[src/rtl/sm_arith_pkg.sv]
// rtl/sm_arith_pkg.sv - shared op codes and sign-magnitude/two's-complement helpers
package sm_arith_pkg;

    localparam logic OP_ADD = 1'b0;
    localparam logic OP_SUB = 1'b1;

    // Helpers work on a fixed wide carrier; callers pass their width and cast the result down.
    localparam int MAX_W = 64;

    function automatic logic [MAX_W:0] sm_to_tc_f(input logic [MAX_W-1:0] sm, input int w);
        logic [MAX_W:0] mag;
        logic           neg;
        mag = '0;
        neg = 1'b0;
        for (int i = 0; i < MAX_W; i++) begin
            if (i < w - 1) mag[i] = sm[i];
            if (i == w - 1) neg = sm[i];
        end
        return neg ? -mag : mag;
    endfunction

    function automatic logic [MAX_W:0] tc_to_mag_f(input logic [MAX_W:0] tc, input int w);
        logic [MAX_W:0] ext;
        logic           neg;
        ext = tc;
        neg = 1'b0;
        for (int i = 0; i <= MAX_W; i++) begin
            if (i == w) neg = tc[i];
        end
        for (int i = 0; i <= MAX_W; i++) begin
            if (i > w) ext[i] = neg;
        end
        return neg ? -ext : ext;
    endfunction

endpackage

[src/rtl/sm_arith_unit_if.sv]
// rtl/sm_arith_unit_if.sv - operand/result handshake bundle for sm_arith_unit
interface sm_arith_unit_if #(
    parameter int WIDTH = 8
);
    logic             in_valid;
    logic             in_ready;
    logic [WIDTH-1:0] in_a;
    logic [WIDTH-1:0] in_b;
    logic             in_op;
    logic             out_valid;
    logic             out_ready;
    logic [WIDTH-1:0] out_res;
    logic             out_ovf;
    logic             out_zero;

    modport master (
        output in_valid, in_a, in_b, in_op, out_ready,
        input  in_ready, out_valid, out_res, out_ovf, out_zero
    );

    modport slave (
        input  in_valid, in_a, in_b, in_op, out_ready,
        output in_ready, out_valid, out_res, out_ovf, out_zero
    );
endinterface

[src/rtl/sm_to_tc.sv]
// rtl/sm_to_tc.sv - sign-magnitude to (WIDTH+1)-bit two's-complement converter
module sm_to_tc
    import sm_arith_pkg::*;
#(
    parameter int WIDTH = 8
) (
    input  logic [WIDTH-1:0] sm,
    output logic [WIDTH:0]   tc
);
    // Negative zero maps to +0 because -0 is 0 in two's complement.
    assign tc = (WIDTH+1)'(sm_to_tc_f(MAX_W'(sm), WIDTH));
endmodule

[src/rtl/sm_arith_unit.sv]
// rtl/sm_arith_unit.sv - two-stage sign-magnitude add/sub with saturate/wrap and overflow status
module sm_arith_unit
    import sm_arith_pkg::*;
#(
    parameter int WIDTH = 8,
    parameter bit SAT   = 1'b1,
    parameter int CNT_W = 8
) (
    input  logic             clk,
    input  logic             rst_n,
    sm_arith_unit_if.slave   bus,
    input  logic             clr_sticky,
    output logic             ovf_sticky,
    output logic [CNT_W-1:0] ovf_count
);
    localparam logic [WIDTH-2:0] MAXM = '1;

    logic [WIDTH:0]   a_tc;
    logic [WIDTH:0]   b_tc;
    logic [WIDTH:0]   sum;
    logic             s1_valid;
    logic [WIDTH:0]   s1_r;
    logic             s2_valid;
    logic [WIDTH-1:0] s2_res;
    logic             s2_ovf;
    logic             s2_zero;
    logic             s1_en;
    logic             s2_en;
    logic [WIDTH-1:0] r_abs;
    logic             r_ovf;
    logic [WIDTH-2:0] mag;
    logic             res_sign;
    logic             hs_ovf;

    sm_to_tc #(.WIDTH(WIDTH)) u_a_conv (.sm(bus.in_a), .tc(a_tc));
    sm_to_tc #(.WIDTH(WIDTH)) u_b_conv (.sm(bus.in_b), .tc(b_tc));

    // WIDTH+1 bits hold +-2*MAXM exactly, so the add itself never overflows.
    assign sum = (bus.in_op == OP_SUB) ? (a_tc - b_tc) : (a_tc + b_tc);

    assign s2_en        = !s2_valid || bus.out_ready;
    assign s1_en        = !s1_valid || s2_en;
    assign bus.in_ready = s1_en;

    // |R| peaks at 2*MAXM, so its top bit alone flags magnitude overflow.
    assign r_abs    = WIDTH'(tc_to_mag_f((MAX_W+1)'(s1_r), WIDTH));
    assign r_ovf    = r_abs[WIDTH-1];
    assign mag      = (r_ovf && SAT) ? MAXM : r_abs[WIDTH-2:0];
    assign res_sign = s1_r[WIDTH] && (mag != '0);

    always_ff @(posedge clk or negedge rst_n) begin
        if (!rst_n) begin
            s1_valid <= 1'b0;
            s1_r     <= '0;
            s2_valid <= 1'b0;
            s2_res   <= '0;
            s2_ovf   <= 1'b0;
            s2_zero  <= 1'b0;
        end else begin
            if (s1_en) begin
                s1_valid <= bus.in_valid;
                if (bus.in_valid) s1_r <= sum;
            end
            if (s2_en) begin
                s2_valid <= s1_valid;
                if (s1_valid) begin
                    s2_res  <= {res_sign, mag};
                    s2_ovf  <= r_ovf;
                    s2_zero <= (mag == '0);
                end
            end
        end
    end

    assign bus.out_valid = s2_valid;
    assign bus.out_res   = s2_res;
    assign bus.out_ovf   = s2_ovf;
    assign bus.out_zero  = s2_zero;

    assign hs_ovf = s2_valid && bus.out_ready && s2_ovf;

    // An overflowing delivery beats a simultaneous clear: the clear applies first, then the event counts.
    always_ff @(posedge clk or negedge rst_n) begin
        if (!rst_n) begin
            ovf_sticky <= 1'b0;
            ovf_count  <= '0;
        end else if (hs_ovf) begin
            ovf_sticky <= 1'b1;
            if (clr_sticky) begin
                ovf_count <= CNT_W'(1);
            end else if (ovf_count != '1) begin
                ovf_count <= ovf_count + 1'b1;
            end
        end else if (clr_sticky) begin
            ovf_sticky <= 1'b0;
            ovf_count  <= '0;
        end
    end
endmodule

[src/flat_wrapper.sv]
// flat-port wrapper written by rule: the top's interface ports become plain ports
module sm_arith_unit_flat import sm_arith_pkg::*;
#(
    parameter int WIDTH = 8,
    parameter bit SAT   = 1'b1,
    parameter int CNT_W = 8
)
  (clk, rst_n, clr_sticky, ovf_sticky, ovf_count, bus_in_valid, bus_in_a, bus_in_b, bus_in_op, bus_out_ready, bus_in_ready, bus_out_valid, bus_out_res, bus_out_ovf, bus_out_zero);
  sm_arith_unit_if #(.WIDTH(WIDTH)) bus_i ();
  input  logic clk;
  input  logic rst_n;
  input  logic clr_sticky;
  output logic ovf_sticky;
  output logic [CNT_W-1:0] ovf_count;
  input wire logic [$bits(bus_i.in_valid)-1:0] bus_in_valid;
  input wire logic [$bits(bus_i.in_a)-1:0] bus_in_a;
  input wire logic [$bits(bus_i.in_b)-1:0] bus_in_b;
  input wire logic [$bits(bus_i.in_op)-1:0] bus_in_op;
  input wire logic [$bits(bus_i.out_ready)-1:0] bus_out_ready;
  output wire logic [$bits(bus_i.in_ready)-1:0] bus_in_ready;
  output wire logic [$bits(bus_i.out_valid)-1:0] bus_out_valid;
  output wire logic [$bits(bus_i.out_res)-1:0] bus_out_res;
  output wire logic [$bits(bus_i.out_ovf)-1:0] bus_out_ovf;
  output wire logic [$bits(bus_i.out_zero)-1:0] bus_out_zero;
  assign bus_i.in_valid = bus_in_valid;
  assign bus_i.in_a = bus_in_a;
  assign bus_i.in_b = bus_in_b;
  assign bus_i.in_op = bus_in_op;
  assign bus_i.out_ready = bus_out_ready;
  assign bus_in_ready = bus_i.in_ready;
  assign bus_out_valid = bus_i.out_valid;
  assign bus_out_res = bus_i.out_res;
  assign bus_out_ovf = bus_i.out_ovf;
  assign bus_out_zero = bus_i.out_zero;
  sm_arith_unit #(.WIDTH(WIDTH), .SAT(SAT), .CNT_W(CNT_W)) u_core (.clk(clk), .rst_n(rst_n), .bus(bus_i), .clr_sticky(clr_sticky), .ovf_sticky(ovf_sticky), .ovf_count(ovf_count));
endmodule
[config.mk]
export PLATFORM = asap7
export DESIGN_NAME = sm_arith_unit_flat
export DESIGN_NICKNAME = d
export VERILOG_FILES = /design/src/rtl/sm_arith_pkg.sv /design/src/rtl/sm_arith_unit_if.sv /design/src/rtl/sm_to_tc.sv /design/src/rtl/sm_arith_unit.sv /design/src/flat_wrapper.sv
export SDC_FILE = /design/constraint.sdc
export NUM_CORES = 1
export LEC_CHECK = 0
export BUFFER_PORTS_ARGS = -buffer_cell BUFx4_ASAP7_75t_R
export CAP_MARGIN = 20
export CORE_MARGIN = 1
export CORE_UTILIZATION = 45
export CORNER = BC
export CTS_BUF_LIST = BUFx4_ASAP7_75t_R BUFx8_ASAP7_75t_R BUFx16f_ASAP7_75t_R
export DETAILED_ROUTE_END_ITERATION = 7
export PLACE_DENSITY = 0.64
export SLEW_MARGIN = 0
export SYNTH_ARGS = -nofsm -noshare
export SYNTH_HDL_FRONTEND = slang
export SYNTH_SLANG_ARGS = --single-unit
[constraint.sdc]
# times in ps, capacitances in fF
create_clock -name clk -period 380 [get_ports clk]
set_clock_uncertainty 5 [all_clocks]
set_input_delay 38 -clock clk [delete_from_list [all_inputs] [get_ports clk]]
set_output_delay 38 -clock clk [all_outputs]
set_load 5 [all_outputs]
Word level (Yosys, flattened, before mapping)
Cells that the tools add are included.
{ "totals": {"word_cells": 40, "reg_bits": 30, "output_inout_bits": 21} }
{ "op_classes": {"n_mux": 11, "eq_ne": 1, "n_addsub": 6, "n_reduce_logical": 14} }
{ "op_table": {"columns": ["op", "n"], "rows": [
  ["two-way mux 8 bit", 5],
  ["two-way mux 9 bit", 3],
  ["negator 7 -> 9 bit", 2],
  ["adder 9 bit", 1],
  ["subtractor 9 bit", 1],
  ["adder 8 x 1 -> 8 bit, second input constant", 1],
  ["inequality test 8 bit, second input constant", 1],
  ["negator 8 bit", 1],
  ["zero test 7 bit", 1],
  ["two-way mux 7 bit", 1],
  ["nonzero test 7 bit", 1],
  ["AND reduction 2 bit", 3],
  ["nonzero test 2 bit", 2],
  ["logical AND 1 bit", 3],
  ["zero test 1 bit", 2],
  ["logical OR 1 bit", 2],
  ["two-way mux 1 bit", 2]
]} }

Depth between registers and ports, before layout
Gate-level depths: netlist of the first run.
{ "logic_depth": {"word_depth": 5, "mapped_depth": 11, "mapped_depth_nobuf": 10} }

Cells and area by module
Synthesis of the first run repeated with hierarchy kept, for this count alone.
{ "hier_totals": {"cells_unflattened": 303, "area_unflattened_um2": 39.264} }
{ "modules_own_cells": {"columns": ["module", "area_per_inst_um2", "seq_area_each_um2", "n_inst", "cells_per_inst"], "rows": [
  ["sm_arith_unit", 34.715, 11.372, 1, 263],
  ["sm_to_tc", 2.274, 0.000, 2, 20]
]} }

Worst setup path after synthesis of the first run
No wires, ideal clock.
{ "synth_timing": {"kind": "input to register", "startpoint": "input port bus_in_op", "endpoint": "register u_core.s1_r[6]", "cell_stages": 10, "setup_slack_ps": 110.2, "setup_ps": 14.7, "t_arrival_ps": 250.1, "path_cell_list": "XNOR2x2 > AO21x1 > AO21x1 > OA31x2 > MAJx2 > OA21x2 > FAx1 > XOR2x2 > XNOR2x2 > AO21x1"} }
{ "synth_via": {"elab_chain_cells": 1} }
{ "synth_lines": {"columns": ["element", "line", "text"], "rows": [
  ["start: declaration", "flat_wrapper.sv:18", "input wire logic [$bits(bus_i.in_op)-1:0] bus_in_op;"],
  ["two-way mux 9 bit", "sm_arith_unit.sv:39", "assign sum = (bus.in_op == OP_SUB) ? (a_tc - b_tc) : (a_tc + b_tc);"],
  ["end signal: assignment", "sm_arith_unit.sv:62", "if (bus.in_valid) s1_r <= sum;"],
  ["end: declaration", "sm_arith_unit.sv:22", "logic [WIDTH:0] s1_r;"]
]} }
No other way between the ends.
A chain may end at the register's enable or synchronous reset.

Worst setup path after layout of the first run
Same ends and word-level chain as after synthesis.

==> impl_metrics.csv, run 1 <==
group,metric,value,unit
logic_synthesis,yosysMostFrequentCell,"INVx1",
worst_setup_path,cp_max_fo,9,
floorplanning,num_io_pins,43,
global_route,global_route.overflow_total,0,
cells_and_area,num_antenna_cells,0,
cells_and_area,syn_to_final_growth,25.07,%
sta,finalHoldViolations,0,
floorplanning,floorplan.initialDensity,46.10,%
worst_setup_path,worstSetupEndpointType,"register",
logic_synthesis,synthesis.area_per_instance,0.1406,um2
routing,drt_iter0_drc,38,
placement,finalWeightedCongestion,0.5228,
floorplanning,rows,30,
sta,maxSlewHeadroom,74.15,%
logic_synthesis,yosys-top-cells-area,"DFFASRHQNx1 (37%), XNOR2x2 (9.9%), INVx1 (4.4%)",
global_route,globalRouteTotalUtil,6.122,%
routing,post-route-drc-count,0,
logic_synthesis,ys_async_sr_fraction,100.0,%
global_route,pin_count_of_the_biggest_net_entering_global_routing,31,
clocking,htreeDepth,2,
sta,achievable-frequency,3948,MHz
clocking,number_of_clock_buffers_inserted_by_tritoncts,5,
routing,routed_wl,471,um
pwr,power.leakage,22.28,nW
cells_and_area,filler_cell_count,396,
sta,finalHoldWorstSlack,1.279,ps
worst_setup_path,cp_data_required_time,400,ps
min_path,min_path_type,"primary input to async pin",
sta,fin_crit_sh,66.65,%
logic_synthesis,ys_seq_elements,30,
routing,number_of_vias_in_the_routed_layout,2020,
floorplanning,fp.dieArea,105.1,um2
logic_synthesis,seq_area_frac_synth,37.11,%
worst_setup_path,worst_setup_sp_type,"primary input",
clocking,clock_transition_time_at_the_flip_flop_clock_pins_of_the_worst_setup_and_hold_paths,14,ps
sta,timing_worst_slew_pin_value,82.71,ps
logic_synthesis,synth_top_area_cell,"DFFASRHQNx1",
global_route,grt_first_pass_wirelength,824,um
logic_synthesis,yosys.area.top_type_share,37.11,%
worst_setup_path,critical_path_type,"primary input to register",
pwr,vdd.ir_drop.worst,2.904,mV
routing,avgRoutedWirePerCell,1.342,um
sta,period_needed,253.3,ps
floorplanning,die_width,10.25,um
logic_synthesis,post_synth_inst_count,218,
cells_and_area,layout.core_utilization,57.65,%
clocking,clock_sinks,30,
placement,place_worst_setup_slack,86.25,ps
clocking,clk_latency,40,ps
sta,timing.final.ws_setup,126.7,ps
logic_synthesis,synth.lib_cells_used.distinct,32,
clocking,clk_root_buffer_cell,"BUFx4",
clocking,cts_hold_buffers,0,
floorplanning,core_box_area,66.48,um2
sta,totalNegativeSetupSlack,0,ps
routing,postRouteAntennaNets,0,
sta,setup_viol_count_final,0,
logic_synthesis,synth.cells.most_frequent,"INVx1 (31), DFFASRHQNx1 (30), XNOR2x2 (19)",
floorplanning,fp.dieH,10.25,um
cells_and_area,layout.nets,316,
logic_synthesis,yosysWarnings,1,
logic_synthesis,ys.flop_type,"DFFASRHQNx1",
worst_setup_path,critical_path_arrival,274,ps
clocking,postCtsResizedCells,0,
sta,rsz0062_at_grt,"false",
routing,vias_per_cell,5.755,
cells_and_area,final_layout_size_suffix_gt1_share,38.83,%
routing,dr.pass1.iters,2,
placement,port-buffer-count,42,
global_route,vias_in_the_first_global_route,1983,
clocking,max-clock-path-buffers,2,
pwr,power_per_cell_area,14290,nW/um2
clocking,post-cts-setup-buffers,0,
clocking,clock_tree_from_tritoncts,"done",
sta,final_number_of_max_transition_violations,0,
logic_synthesis,mappedNetlistArea,30.65,um2
run_status,status,"finished, final reports clean",
placement,place.detailed.hpwl,396.3,um
run,timing.max_cap.violations,0,
## sequential cells by signal, indices dropped and copies added, names as in the netlist
register / count
u_core.ovf_sticky: 1
u_core.bus.out_valid: 1
u_core.s1_r: 9
u_core.bus.out_zero: 1
u_core.bus.out_res: 8
u_core.bus.out_ovf: 1
u_core.s1_valid: 1
u_core.ovf_count: 8
## metal layers
metal / vias to the layer above / GRT usage (%) / wire length (um) / part of all wire, %
M1: 827 / - / - / -
M2: 1108 / 13.19 / 190 / 40
M3: 64 / 12.05 / 227 / 48
M4: 21 / 2.349 / 36 / 7.6
M5: 0 / 2.403 / 17 / 3.6
M6: 0 / 0 / 0 / 0
M7: - / 0 / 0 / 0
## area by class of cell
type	count	area (um2)	share of cell area, %
inverter	31	1.356	3.537
multi-input combinational	150	17.22	44.92
tie	30	1.312	3.423
sequential	30	11.37	29.67
tap	60	1.750	4.564
clock buffer	8	1.035	2.701
timing repair buffer	42	4.287	11.18
## metrics by stage
stage          power, mW  std cells  cell area [um2]
2_1_floorplan     0.3885        247            31.92
3_3_place_gp      0.4445        343            37.30
3_5_place_dp      0.4461        343            37.30
4_1_cts           0.5515        351            38.33
5_1_grt           0.5661        351            38.33
6_report          0.5476        351            38.33
## worst max-delay path, cell delays in order
cell,delay [ps]
BUFx4,15
XNOR2x2,35
AO21x1,26
AO21x1,16
OA31x2,22
MAJx2,23
OA21x2,19
FAx1,16
XOR2x2,28
XNOR2x2,20
AO21x1,13
## final timing paths
| check | start | endpoint | slack (ps) | depth (start not counted) |
|---|---|---|---|---|
| setup / recovery | bus_in_op | u_core.s1_r[6]$_DFFE_PN0P_ | 127 | 11 |
| max in group asynchronous | rst_n | u_core.bus.out_res[5]$_DFFE_PN0P_ | 354 | 1 |
| hold reg to reg | u_core.s1_valid$_DFFE_PN0P_ | u_core.bus.out_valid$_DFFE_PN0P_ | 33 | 1 |
| hold / removal | rst_n | u_core.ovf_count[0]$_DFFE_PN0P_ | 1 | 1 |
| setup reg to reg | u_core.ovf_count[0]$_DFFE_PN0P_ | u_core.ovf_count[5]$_DFFE_PN0P_ | 138 | 7 |
| min in group clk | clr_sticky | u_core.ovf_count[7]$_DFFE_PN0P_ | 4 | 2 |
## report_power, final
part           internal [mW]  switching (mW)  total [mW]
combinational          0.140           0.118       0.257
clock                 0.0666          0.0400       0.107
sequential             0.148          0.0354       0.184
total                  0.355           0.193       0.548
## placed cells by master, fill, tap and decap left out
master,Yosys,final
NAND2x1,13,13
AOI21x1,6,6
XOR2x2,6,6
DFFASRHQNx1,30,30
BUFx8,0,3
XOR2x1,1,1
FAx1,4,4
AND4x2,2,2
OR4x1,6,6
MAJx2,1,1
AND3x1,12,12
BUFx4,0,47
XNOR2x2,19,19
NAND3x2,1,1
TIEHIx1,1,30
INVx1,31,31
AND2x4,1,1
NOR2x1,5,5
OA211x2,2,2
OR2x2,7,7
OR3x1,11,11
OA31x2,1,1
OR5x1,1,1
OR3x2,1,1
AOI22x1,6,6
AO221x1,1,1
AND2x2,8,8
AO21x1,15,15
OAI21x1,5,5
OA21x2,13,13
AO32x1,1,1
OR2x6,1,1
## kinds of logic (layout without fill, tap and decap cells)
| logic type | Yosys count | in the layout | synth area share (%) |
|---|---|---|---|
| AND/OR/NAND/NOR | 69 | 69 | 21.46 |
| AO/OA/AOI/OAI | 50 | 50 | 17.98 |
| buffers and inverters | 37 | 81 | 6.565 |
| flip-flops | 30 | 30 | 37.11 |
| XOR/XNOR | 26 | 26 | 13.65 |
| adder cells (fa/ha/maj) | 5 | 5 | 3.092 |
| other | 1 | 30 | 0.1427 |
Note: power is estimated with default switching activity, not from simulation.
==> run 2: changes to the inputs <==
--- a/config.mk
+++ b/config.mk
@@ -5,6 +5,7 @@
 export SDC_FILE = /design/constraint.sdc
 export NUM_CORES = 1
 export LEC_CHECK = 0
+export ABC_AREA = 1
 export BUFFER_PORTS_ARGS = -buffer_cell BUFx4_ASAP7_75t_R
 export CAP_MARGIN = 20
 export CORE_MARGIN = 1
@@ -12,7 +13,7 @@
 export CORNER = BC
 export CTS_BUF_LIST = BUFx4_ASAP7_75t_R BUFx8_ASAP7_75t_R BUFx16f_ASAP7_75t_R
 export DETAILED_ROUTE_END_ITERATION = 7
-export PLACE_DENSITY = 0.64
+export PLACE_DENSITY = 0.65
 export SLEW_MARGIN = 0
 export SYNTH_ARGS = -nofsm -noshare
 export SYNTH_HDL_FRONTEND = slang
==> constraint.sdc (replaced) <==
# times in ps, capacitances in fF
create_clock -name clk -period 220 [get_ports clk]
set_clock_uncertainty 5 [all_clocks]
set_input_delay 22 -clock clk [delete_from_list [all_inputs] [get_ports clk]]
set_output_delay 22 -clock clk [all_outputs]
set_load 5 [all_outputs]
==> run 2 against run 1 <==
Net effect: hold slack improved by 0.32 ps; largest cell class unchanged; critical path depth fell by 1; area after synthesis is 21% higher; synthesized cell count rose by 36%; highest routed layer unchanged.
==> impl_metrics.csv, run 2 <==
group,metric,value,unit
global_route,vias_in_the_first_global_route,2587,
worst_setup_path,worst_r2r_endpoint,"u_core.bus.out_ovf$_DFFE_PN0P_",
sta,achievable-frequency,4816,MHz
floorplanning,core_box_area,80.35,um2
logic_synthesis,seq_area_frac_synth,30.68,%
routing,dr.pass1.iters,3,
logic_synthesis,yosysMostFrequentCell,"INVx1",
placement,port-buffer-count,42,
pwr,design_power_total,1.051,mW
logic_synthesis,synth_top_area_cell,"DFFASRHQNx1",
sta,timing_worst_slew_pin_value,79.91,ps
floorplanning,floorplan.initialDensity,46.13,%
run,timing.max_cap.violations,0,
worst_setup_path,critical_path_type,"register to register",
clocking,clock_transition_time_at_the_flip_flop_clock_pins_of_the_worst_setup_and_hold_paths,13,ps
pwr,power_per_cell_area,21550,nW/um2
sta,maxSlewHeadroom,75.03,%
floorplanning,num_io_pins,43,
sta,fin_crit_sh,94.39,%
pwr,power.leakage,27.47,nW
cells_and_area,syn_to_final_growth,31.59,%
cells_and_area,layout.nets,441,
cells_and_area,num_antenna_cells,0,
placement,placed_area,47.62,um2
sta,finalHoldWorstSlack,1.596,ps
sta,timing.final.ws_setup,12.35,ps
logic_synthesis,mappedNetlistArea,37.06,um2
cells_and_area,largest-register,"u_core.s1_r",
global_route,grt_use_m3,14.29,%
global_route,global_route.overflow_total,0,
clocking,clock_sinks,30,
worst_setup_path,worst_path_most_repeated_cell,"NAND2x2",
min_path,hp-start,"clr_sticky",
logic_synthesis,ys.flop_type,"DFFASRHQNx1",
routing,drt_iter0_drc,71,
floorplanning,rows,33,
global_route,gr-usage-m2,13.28,%
worst_setup_path,worst_setup_sp_type,"register",
cells_and_area,final_layout_size_suffix_gt1_share,36.39,%
worst_setup_path,critical_path_buf_inv_count,1,
placement,place.detailed.hpwl,521.7,um
global_route,grt_first_pass_wirelength,1076,um
pwr,vdd.ir_drop.worst,6.916,mV
sta,final_number_of_max_transition_violations,0,
worst_setup_path,cp_data_required_time,241,ps
worst_setup_path,path_depth,10,
clocking,clock_tree_from_tritoncts,"done",
cells_and_area,largest_reg_flops,9,
logic_synthesis,synthesis.area_per_instance,0.1252,um2
logic_synthesis,synth_xor_area_share,8.773,%
global_route,global_route.peak_usage_layer,"M3",
cells_and_area,final_cell_mix,"INVx1 (58), BUFx4 (49), BUFx3 (38), NOR2x1 (34)",
logic_synthesis,yosysWarnings,1,
floorplanning,fp.dieArea,122.7,um2
clocking,number_of_clock_buffers_inserted_by_tritoncts,5,
routing,vias_per_cell,5.368,
cells_and_area,instances_no_fill,481,
global_route,pin_count_of_the_biggest_net_entering_global_routing,20,
run_status,status,"finished, final reports clean",
clocking,clk_latency,39,ps
placement,place_worst_setup_slack,-27.88,ps
worst_setup_path,r2r_start,"u_core.s1_r[0]$_DFFE_PN0P_",
cells_and_area,layout_commonest_cell,"INVx1",
logic_synthesis,ys_seq_elements,30,
routing,avgRoutedWirePerCell,1.231,um
worst_setup_path,cp_top_family,"simple AND/OR/NAND/NOR gates",
logic_synthesis,synth_comb_area_leader,"simple AND/OR/NAND/NOR gates",
clocking,htreeDepth,2,
sta,setup_viol_count_final,0,
floorplanning,fp.dieH,11.08,um
sta,finalHoldViolations,0,
min_path,min_path_type,"primary input to register",
logic_synthesis,simple_gate_share_of_the_synthesized_area,28.28,%
clocking,max-clock-path-buffers,2,
global_route,globalRouteTotalUtil,6.536,%
sta,rsz0062_at_grt,"false",
logic_synthesis,synth_fa_ha_area_share,2.203,%
worst_setup_path,series_of_cell_instances_along_the_critical_path,"NAND2x2, NOR2x2, NAND2x2, NOR2x2, NAND2x1, AOI21x1, INVx2, NAND2x2, NOR2x1, AO21x2",
worst_setup_path,critPathCapture,"u_core.bus.out_ovf$_DFFE_PN0P_",
worst_setup_path,startpoint_of_the_most_critical_setup_path,"u_core.s1_r[0]$_DFFE_PN0P_",
worst_setup_path,r2r_slack,12,ps
sta,period_needed,207.7,ps
placement,finalWeightedCongestion,0.5108,
logic_synthesis,synth_compound_area_share,21.16,%
logic_synthesis,yosys-top-cells-area,"DFFASRHQNx1 (31%), OAI21x1 (8.2%), NOR2x1 (8.0%)",
logic_synthesis,synth.cells.most_frequent,"INVx1 (58), NOR2x1 (34), DFFASRHQNx1 (30), NAND2x1 (30), OAI21x1 (26)",
routing,number_of_vias_in_the_routed_layout,2582,
routing,routed_wl,592,um
worst_setup_path,worst-r2r-cell-count,10,
worst_setup_path,cp_max_fo,7,
global_route,gr_m4_demand_resource,2.267,%
floorplanning,die_width,11.08,um
clocking,clk_root_buffer_cell,"BUFx4",
placement,place_inst,468,
worst_setup_path,critical_path_arrival,229,ps
cells_and_area,final_design_instance_area_without_fill,48.77,um2
routing,postRouteAntennaNets,0,
logic_synthesis,synth.lib_cells_used.distinct,32,
logic_synthesis,yosys.area.top_type_share,30.68,%
logic_synthesis,ys_async_sr_fraction,100.0,%
worst_setup_path,max_stage_delay,49,ps
routing,post-route-drc-count,0,
worst_setup_path,worstSetupEndpointType,"register",
worst_setup_path,crit_path_top_delay_cell,"DFFASRHQNx1",
logic_synthesis,post_synth_inst_count,296,
==> run 2: changes by cell type after synthesis, moves of 11 or more <==
cell,delta
NOR2x1,+29
INVx1,+27
OAI21x1,+21
NAND2x1,+17
XNOR2x2,-14
OR3x1,-11
==> run 2: how the worst min path moves through the flow <==
stage | end | cells after the start
detailed placement | u_core.ovf_count[5]$_DFFE_PN0P_ | 1
global placement | u_core.ovf_count[5]$_DFFE_PN0P_ | 1
finish | u_core.ovf_count[1]$_DFFE_PN0P_ | 3
global route | u_core.ovf_count[6]$_DFFE_PN0P_ | 3
floorplan | u_core.bus.out_ovf$_DFFE_PN0P_ | 0
CTS | u_core.ovf_count[1]$_DFFE_PN0P_ | 3
==> run 2: final cells by class <==
class | count | area [um2]
multi-input cells | 197 | 22.45
well taps | 66 | 1.925
inverters | 65 | 2.945
flip-flops and latches | 30 | 11.37
repair buffers | 86 | 8.048
fillers | 483 | 31.58
tie cells | 30 | 1.312
clock buffers | 7 | 0.7144
==> run 2: stage by stage <==
| stage | util [%] | setup TNS, ps |
|---|---|---|
| final | 60.70 | 0 |
| after global routing | 60.70 | 0 |
| after CTS | 60.70 | 0 |
| after floorplan | - | -3.870 |
| after global placement | 59.26 | -70.23 |
| after detailed placement | 59.26 | -85.20 |
==> run 2: kinds of logic after synthesis <==
family / Yosys count
adders and majority gates: 4
and+or+nand+nor: 104
other: 1
buffers and inverters: 68
AOI/OAI and AO/OA: 69
DFF: 30
xor gates and xnor gates: 20
==> run 2: power by group <==
| part | total (mW) | switching (mW) | internal, mW |
|---|---|---|---|
| sequential | 0.296 | 0.0459 | 0.251 |
| clock | 0.139 | 0.0634 | 0.0756 |
| combinational | 0.616 | 0.343 | 0.273 |
| total | 1.05 | 0.452 | 0.599 |
==> run 2: timing repair <==
action,in CTS,in global routing
endpoints found under the hold margin,32,0
resized for setup,0,0
hold buffers,6,0
setup buffers,0,0
endpoints found under the setup margin,0,0
==> run 2: metal layers <==
metal | vias to the layer above | wire, um
M7 | - | 0
M6 | 0 | 0
M5 | 0 | 15
M4 | 20 | 47
M3 | 80 | 317
M2 | 1372 | 211
M1 | 1110 | -
==> run 2: worst register-to-register path, delay by kind of cell (launching register included) <==
family | cells | stage delay [ps]
AOI/OAI and AO/OA | 2 | 26
DFF | 1 | 49
and+or+nand+nor | 7 | 101
buffers and inverters | 1 | 13
==> run 3: changes to the inputs <==
==> constraint.sdc (replaced) <==
# times in ps, capacitances in fF
create_clock -name clk -period 220 [get_ports clk]
set_clock_uncertainty 5 [all_clocks]
set_input_delay 44 -clock clk [delete_from_list [all_inputs] [get_ports clk]]
set_output_delay 44 -clock clk [all_outputs]
set_load 5 [all_outputs]
==> run 3 against run 2 <==
Net effect: hold slack better by 3.9 ps; setup slack got worse by 11 ps; count of clock-buffer cells in the layout did not move; design area grew 1.3%; cell count stayed put; sequential power about the same; die area did not move; largest cell class unchanged; largest power group unchanged; highest routed layer unchanged.
==> impl_metrics.csv, run 3 (synthesized netlist as in run 2, its figures left out) <==
group,metric,value,unit
sta,final_number_of_max_transition_violations,0,
worst_setup_path,cp_max_fo,4,
worst_setup_path,critical_path_type,"primary input to register",
clocking,clk_root_buffer_cell,"BUFx4",
routing,vias_per_cell,5.318,
sta,maxSlewHeadroom,82.45,%
clocking,clock_tree_from_tritoncts,"done",
placement,place_worst_setup_slack,-47.35,ps
run_status,status,"finished, final reports clean",
global_route,globalRouteTotalUtil,6.484,%
routing,wl_m3,305,um
cells_and_area,layout.nets,440,
routing,wl_m4,41,um
floorplanning,fp.dieH,11.08,um
worst_setup_path,startpoint_of_the_most_critical_setup_path,"bus_in_op",
routing,routed_wl,580,um
clocking,clk_latency,40,ps
worst_setup_path,r2r_slack,14,ps
placement,place_inst,470,
pwr,power.leakage,28.18,nW
worst_setup_path,worst_setup_sp_type,"primary input",
routing,dr.pass1.iters,2,
sta,fin_crit_sh,99.55,%
placement,placed_area,47.78,um2
min_path,min_path_type,"primary input to async pin",
cells_and_area,final_cell_mix,"INVx1 (58), BUFx4 (46), BUFx3 (41), NOR2x1 (32)",
cells_and_area,num_antenna_cells,0,
worst_setup_path,cp_data_required_time,241,ps
worst_setup_path,worst_r2r_endpoint,"u_core.bus.out_ovf$_DFFE_PN0P_",
sta,setup_viol_count_final,0,
global_route,global_route.overflow_total,0,
worst_setup_path,worst-r2r-cell-count,10,
worst_setup_path,critical_path_arrival,240,ps
global_route,pin_count_of_the_biggest_net_entering_global_routing,31,
floorplanning,die_width,11.08,um
clocking,max-clock-path-buffers,2,
cells_and_area,instances_no_fill,481,
sta,timing_worst_slew_pin_value,56.15,ps
worst_setup_path,worstSetupEndpointType,"register",
placement,finalWeightedCongestion,0.5173,
sta,period_needed,219.0,ps
pwr,power_per_cell_area,21740,nW/um2
clocking,clock_transition_time_at_the_flip_flop_clock_pins_of_the_worst_setup_and_hold_paths,15,ps
sta,finalHoldViolations,0,
cells_and_area,layout_commonest_cell,"INVx1",
sta,rsz0062_at_grt,"true",
sta,timing.final.ws_setup,0.9932,ps
sta,achievable-frequency,4566,MHz
cells_and_area,largest-register,"u_core.s1_r",
worst_setup_path,critPathCapture,"u_core.s1_r[7]$_DFFE_PN0P_",
routing,post-route-drc-count,0,
routing,number_of_vias_in_the_routed_layout,2558,
global_route,vias_in_the_first_global_route,2586,
floorplanning,floorplan.initialDensity,46.13,%
placement,port-buffer-count,42,
cells_and_area,final_layout_size_suffix_gt1_share,37.35,%
pwr,design_power_total,1.073,mW
routing,avgRoutedWirePerCell,1.206,um
run,timing.max_cap.violations,0,
clocking,clock_sinks,30,
clocking,htreeDepth,2,
floorplanning,num_io_pins,43,
clocking,number_of_clock_buffers_inserted_by_tritoncts,5,
routing,postRouteAntennaNets,0,
global_route,gr_m4_demand_resource,2.267,%
cells_and_area,syn_to_final_growth,33.24,%
cells_and_area,layout.core_utilization,61.46,%
pwr,vdd.ir_drop.worst,7.924,mV
cells_and_area,final_design_instance_area_without_fill,49.38,um2
global_route,grt_use_m3,14.14,%
global_route,gr-usage-m2,13.10,%
routing,drt_iter0_drc,33,
global_route,global_route.peak_usage_layer,"M3",
routing,wl_m2,217,um
cells_and_area,largest_reg_flops,9,
floorplanning,core_box_area,80.35,um2
placement,place.detailed.hpwl,512.3,um
floorplanning,fp.dieArea,122.7,um2
global_route,grt_first_pass_wirelength,1061,um
worst_setup_path,r2r_start,"u_core.s1_r[0]$_DFFE_PN0P_",
floorplanning,rows,33,
cells_and_area,filler_cell_count,457,
run 3: cell count changes in the layout (fill, tap and decap cells not counted), sizes merged:
cell and delta:
BUF -1, INV +1
run 3: power by group:
group	total [mW]	switching, mW	internal (mW)
Combinational	0.623	0.343	0.280
Sequential	0.296	0.0456	0.250
Clock	0.155	0.0683	0.0866
Total	1.07	0.457	0.617
run 3: cell type report:
type / count / area [um2] / share of cell area [%]
tie cells: 30 / 1.312 / 2.657
well taps: 66 / 1.925 / 3.897
clock inverters: 1 / 0.05832 / 0.1181
flip-flops and latches: 30 / 11.37 / 23.03
repair buffers: 85 / 8.369 / 16.95
clock buffers: 7 / 0.7873 / 1.594
inverters: 65 / 2.945 / 5.964
multi-input cells: 197 / 22.61 / 45.79
run 3: worst min-delay path by stage:
stage	start	endpoint	slack [ps]	cells after the start
after floorplan	rst_n	u_core.bus.out_ovf$_DFFE_PN0P_	22	0
after global placement	u_core.ovf_count[4]$_DFFE_PN0P_	u_core.ovf_count[4]$_DFFE_PN0P_	33	1
after detailed placement	u_core.ovf_count[4]$_DFFE_PN0P_	u_core.ovf_count[4]$_DFFE_PN0P_	34	1
after CTS	rst_n	u_core.ovf_count[5]$_DFFE_PN0P_	6	1
after global routing	rst_n	u_core.ovf_count[5]$_DFFE_PN0P_	4	1
final	rst_n	u_core.ovf_count[5]$_DFFE_PN0P_	6	1
run 3: critical path: stages:
cell	delay [ps]
BUFx12f	9
XNOR2x2	31
BUFx6f	17
NAND2x2	7
XOR2x2	26
OAI21x1	8
AOI21x1	12
AOI21x1	11
OAI21x1	14
FAx1	36
NOR2x1	10
AO21x1	12
run 3: repair_timing:
item	CTS	global route
setup buffers	2	1
setup endpoints to repair	2	4
pin swaps	14	11
resized for setup	8	1
cloned	0	0
hold buffers	0	0
run 3: per-layer routing:
| layer | vias to the layer above | part of all wire (%) |
|---|---|---|
| M1 | 1108 | - |
| M2 | 1355 | 37 |
| M7 | - | 0 |
| M3 | 73 | 53 |
| M4 | 22 | 7.1 |
| M5 | 0 | 2.9 |
| M6 | 0 | 0 |
run 3: per-stage QoR:
| stage | hold slack, ps | setup TNS (ps) |
|---|---|---|
| after floorplan | 22.10 | -60.34 |
| after global placement | 32.69 | -208.5 |
| after detailed placement | 34.15 | -223.3 |
| after CTS | 6.415 | -2.776 |
| after global routing | 3.696 | -12.20 |
| final | 5.544 | 0 |
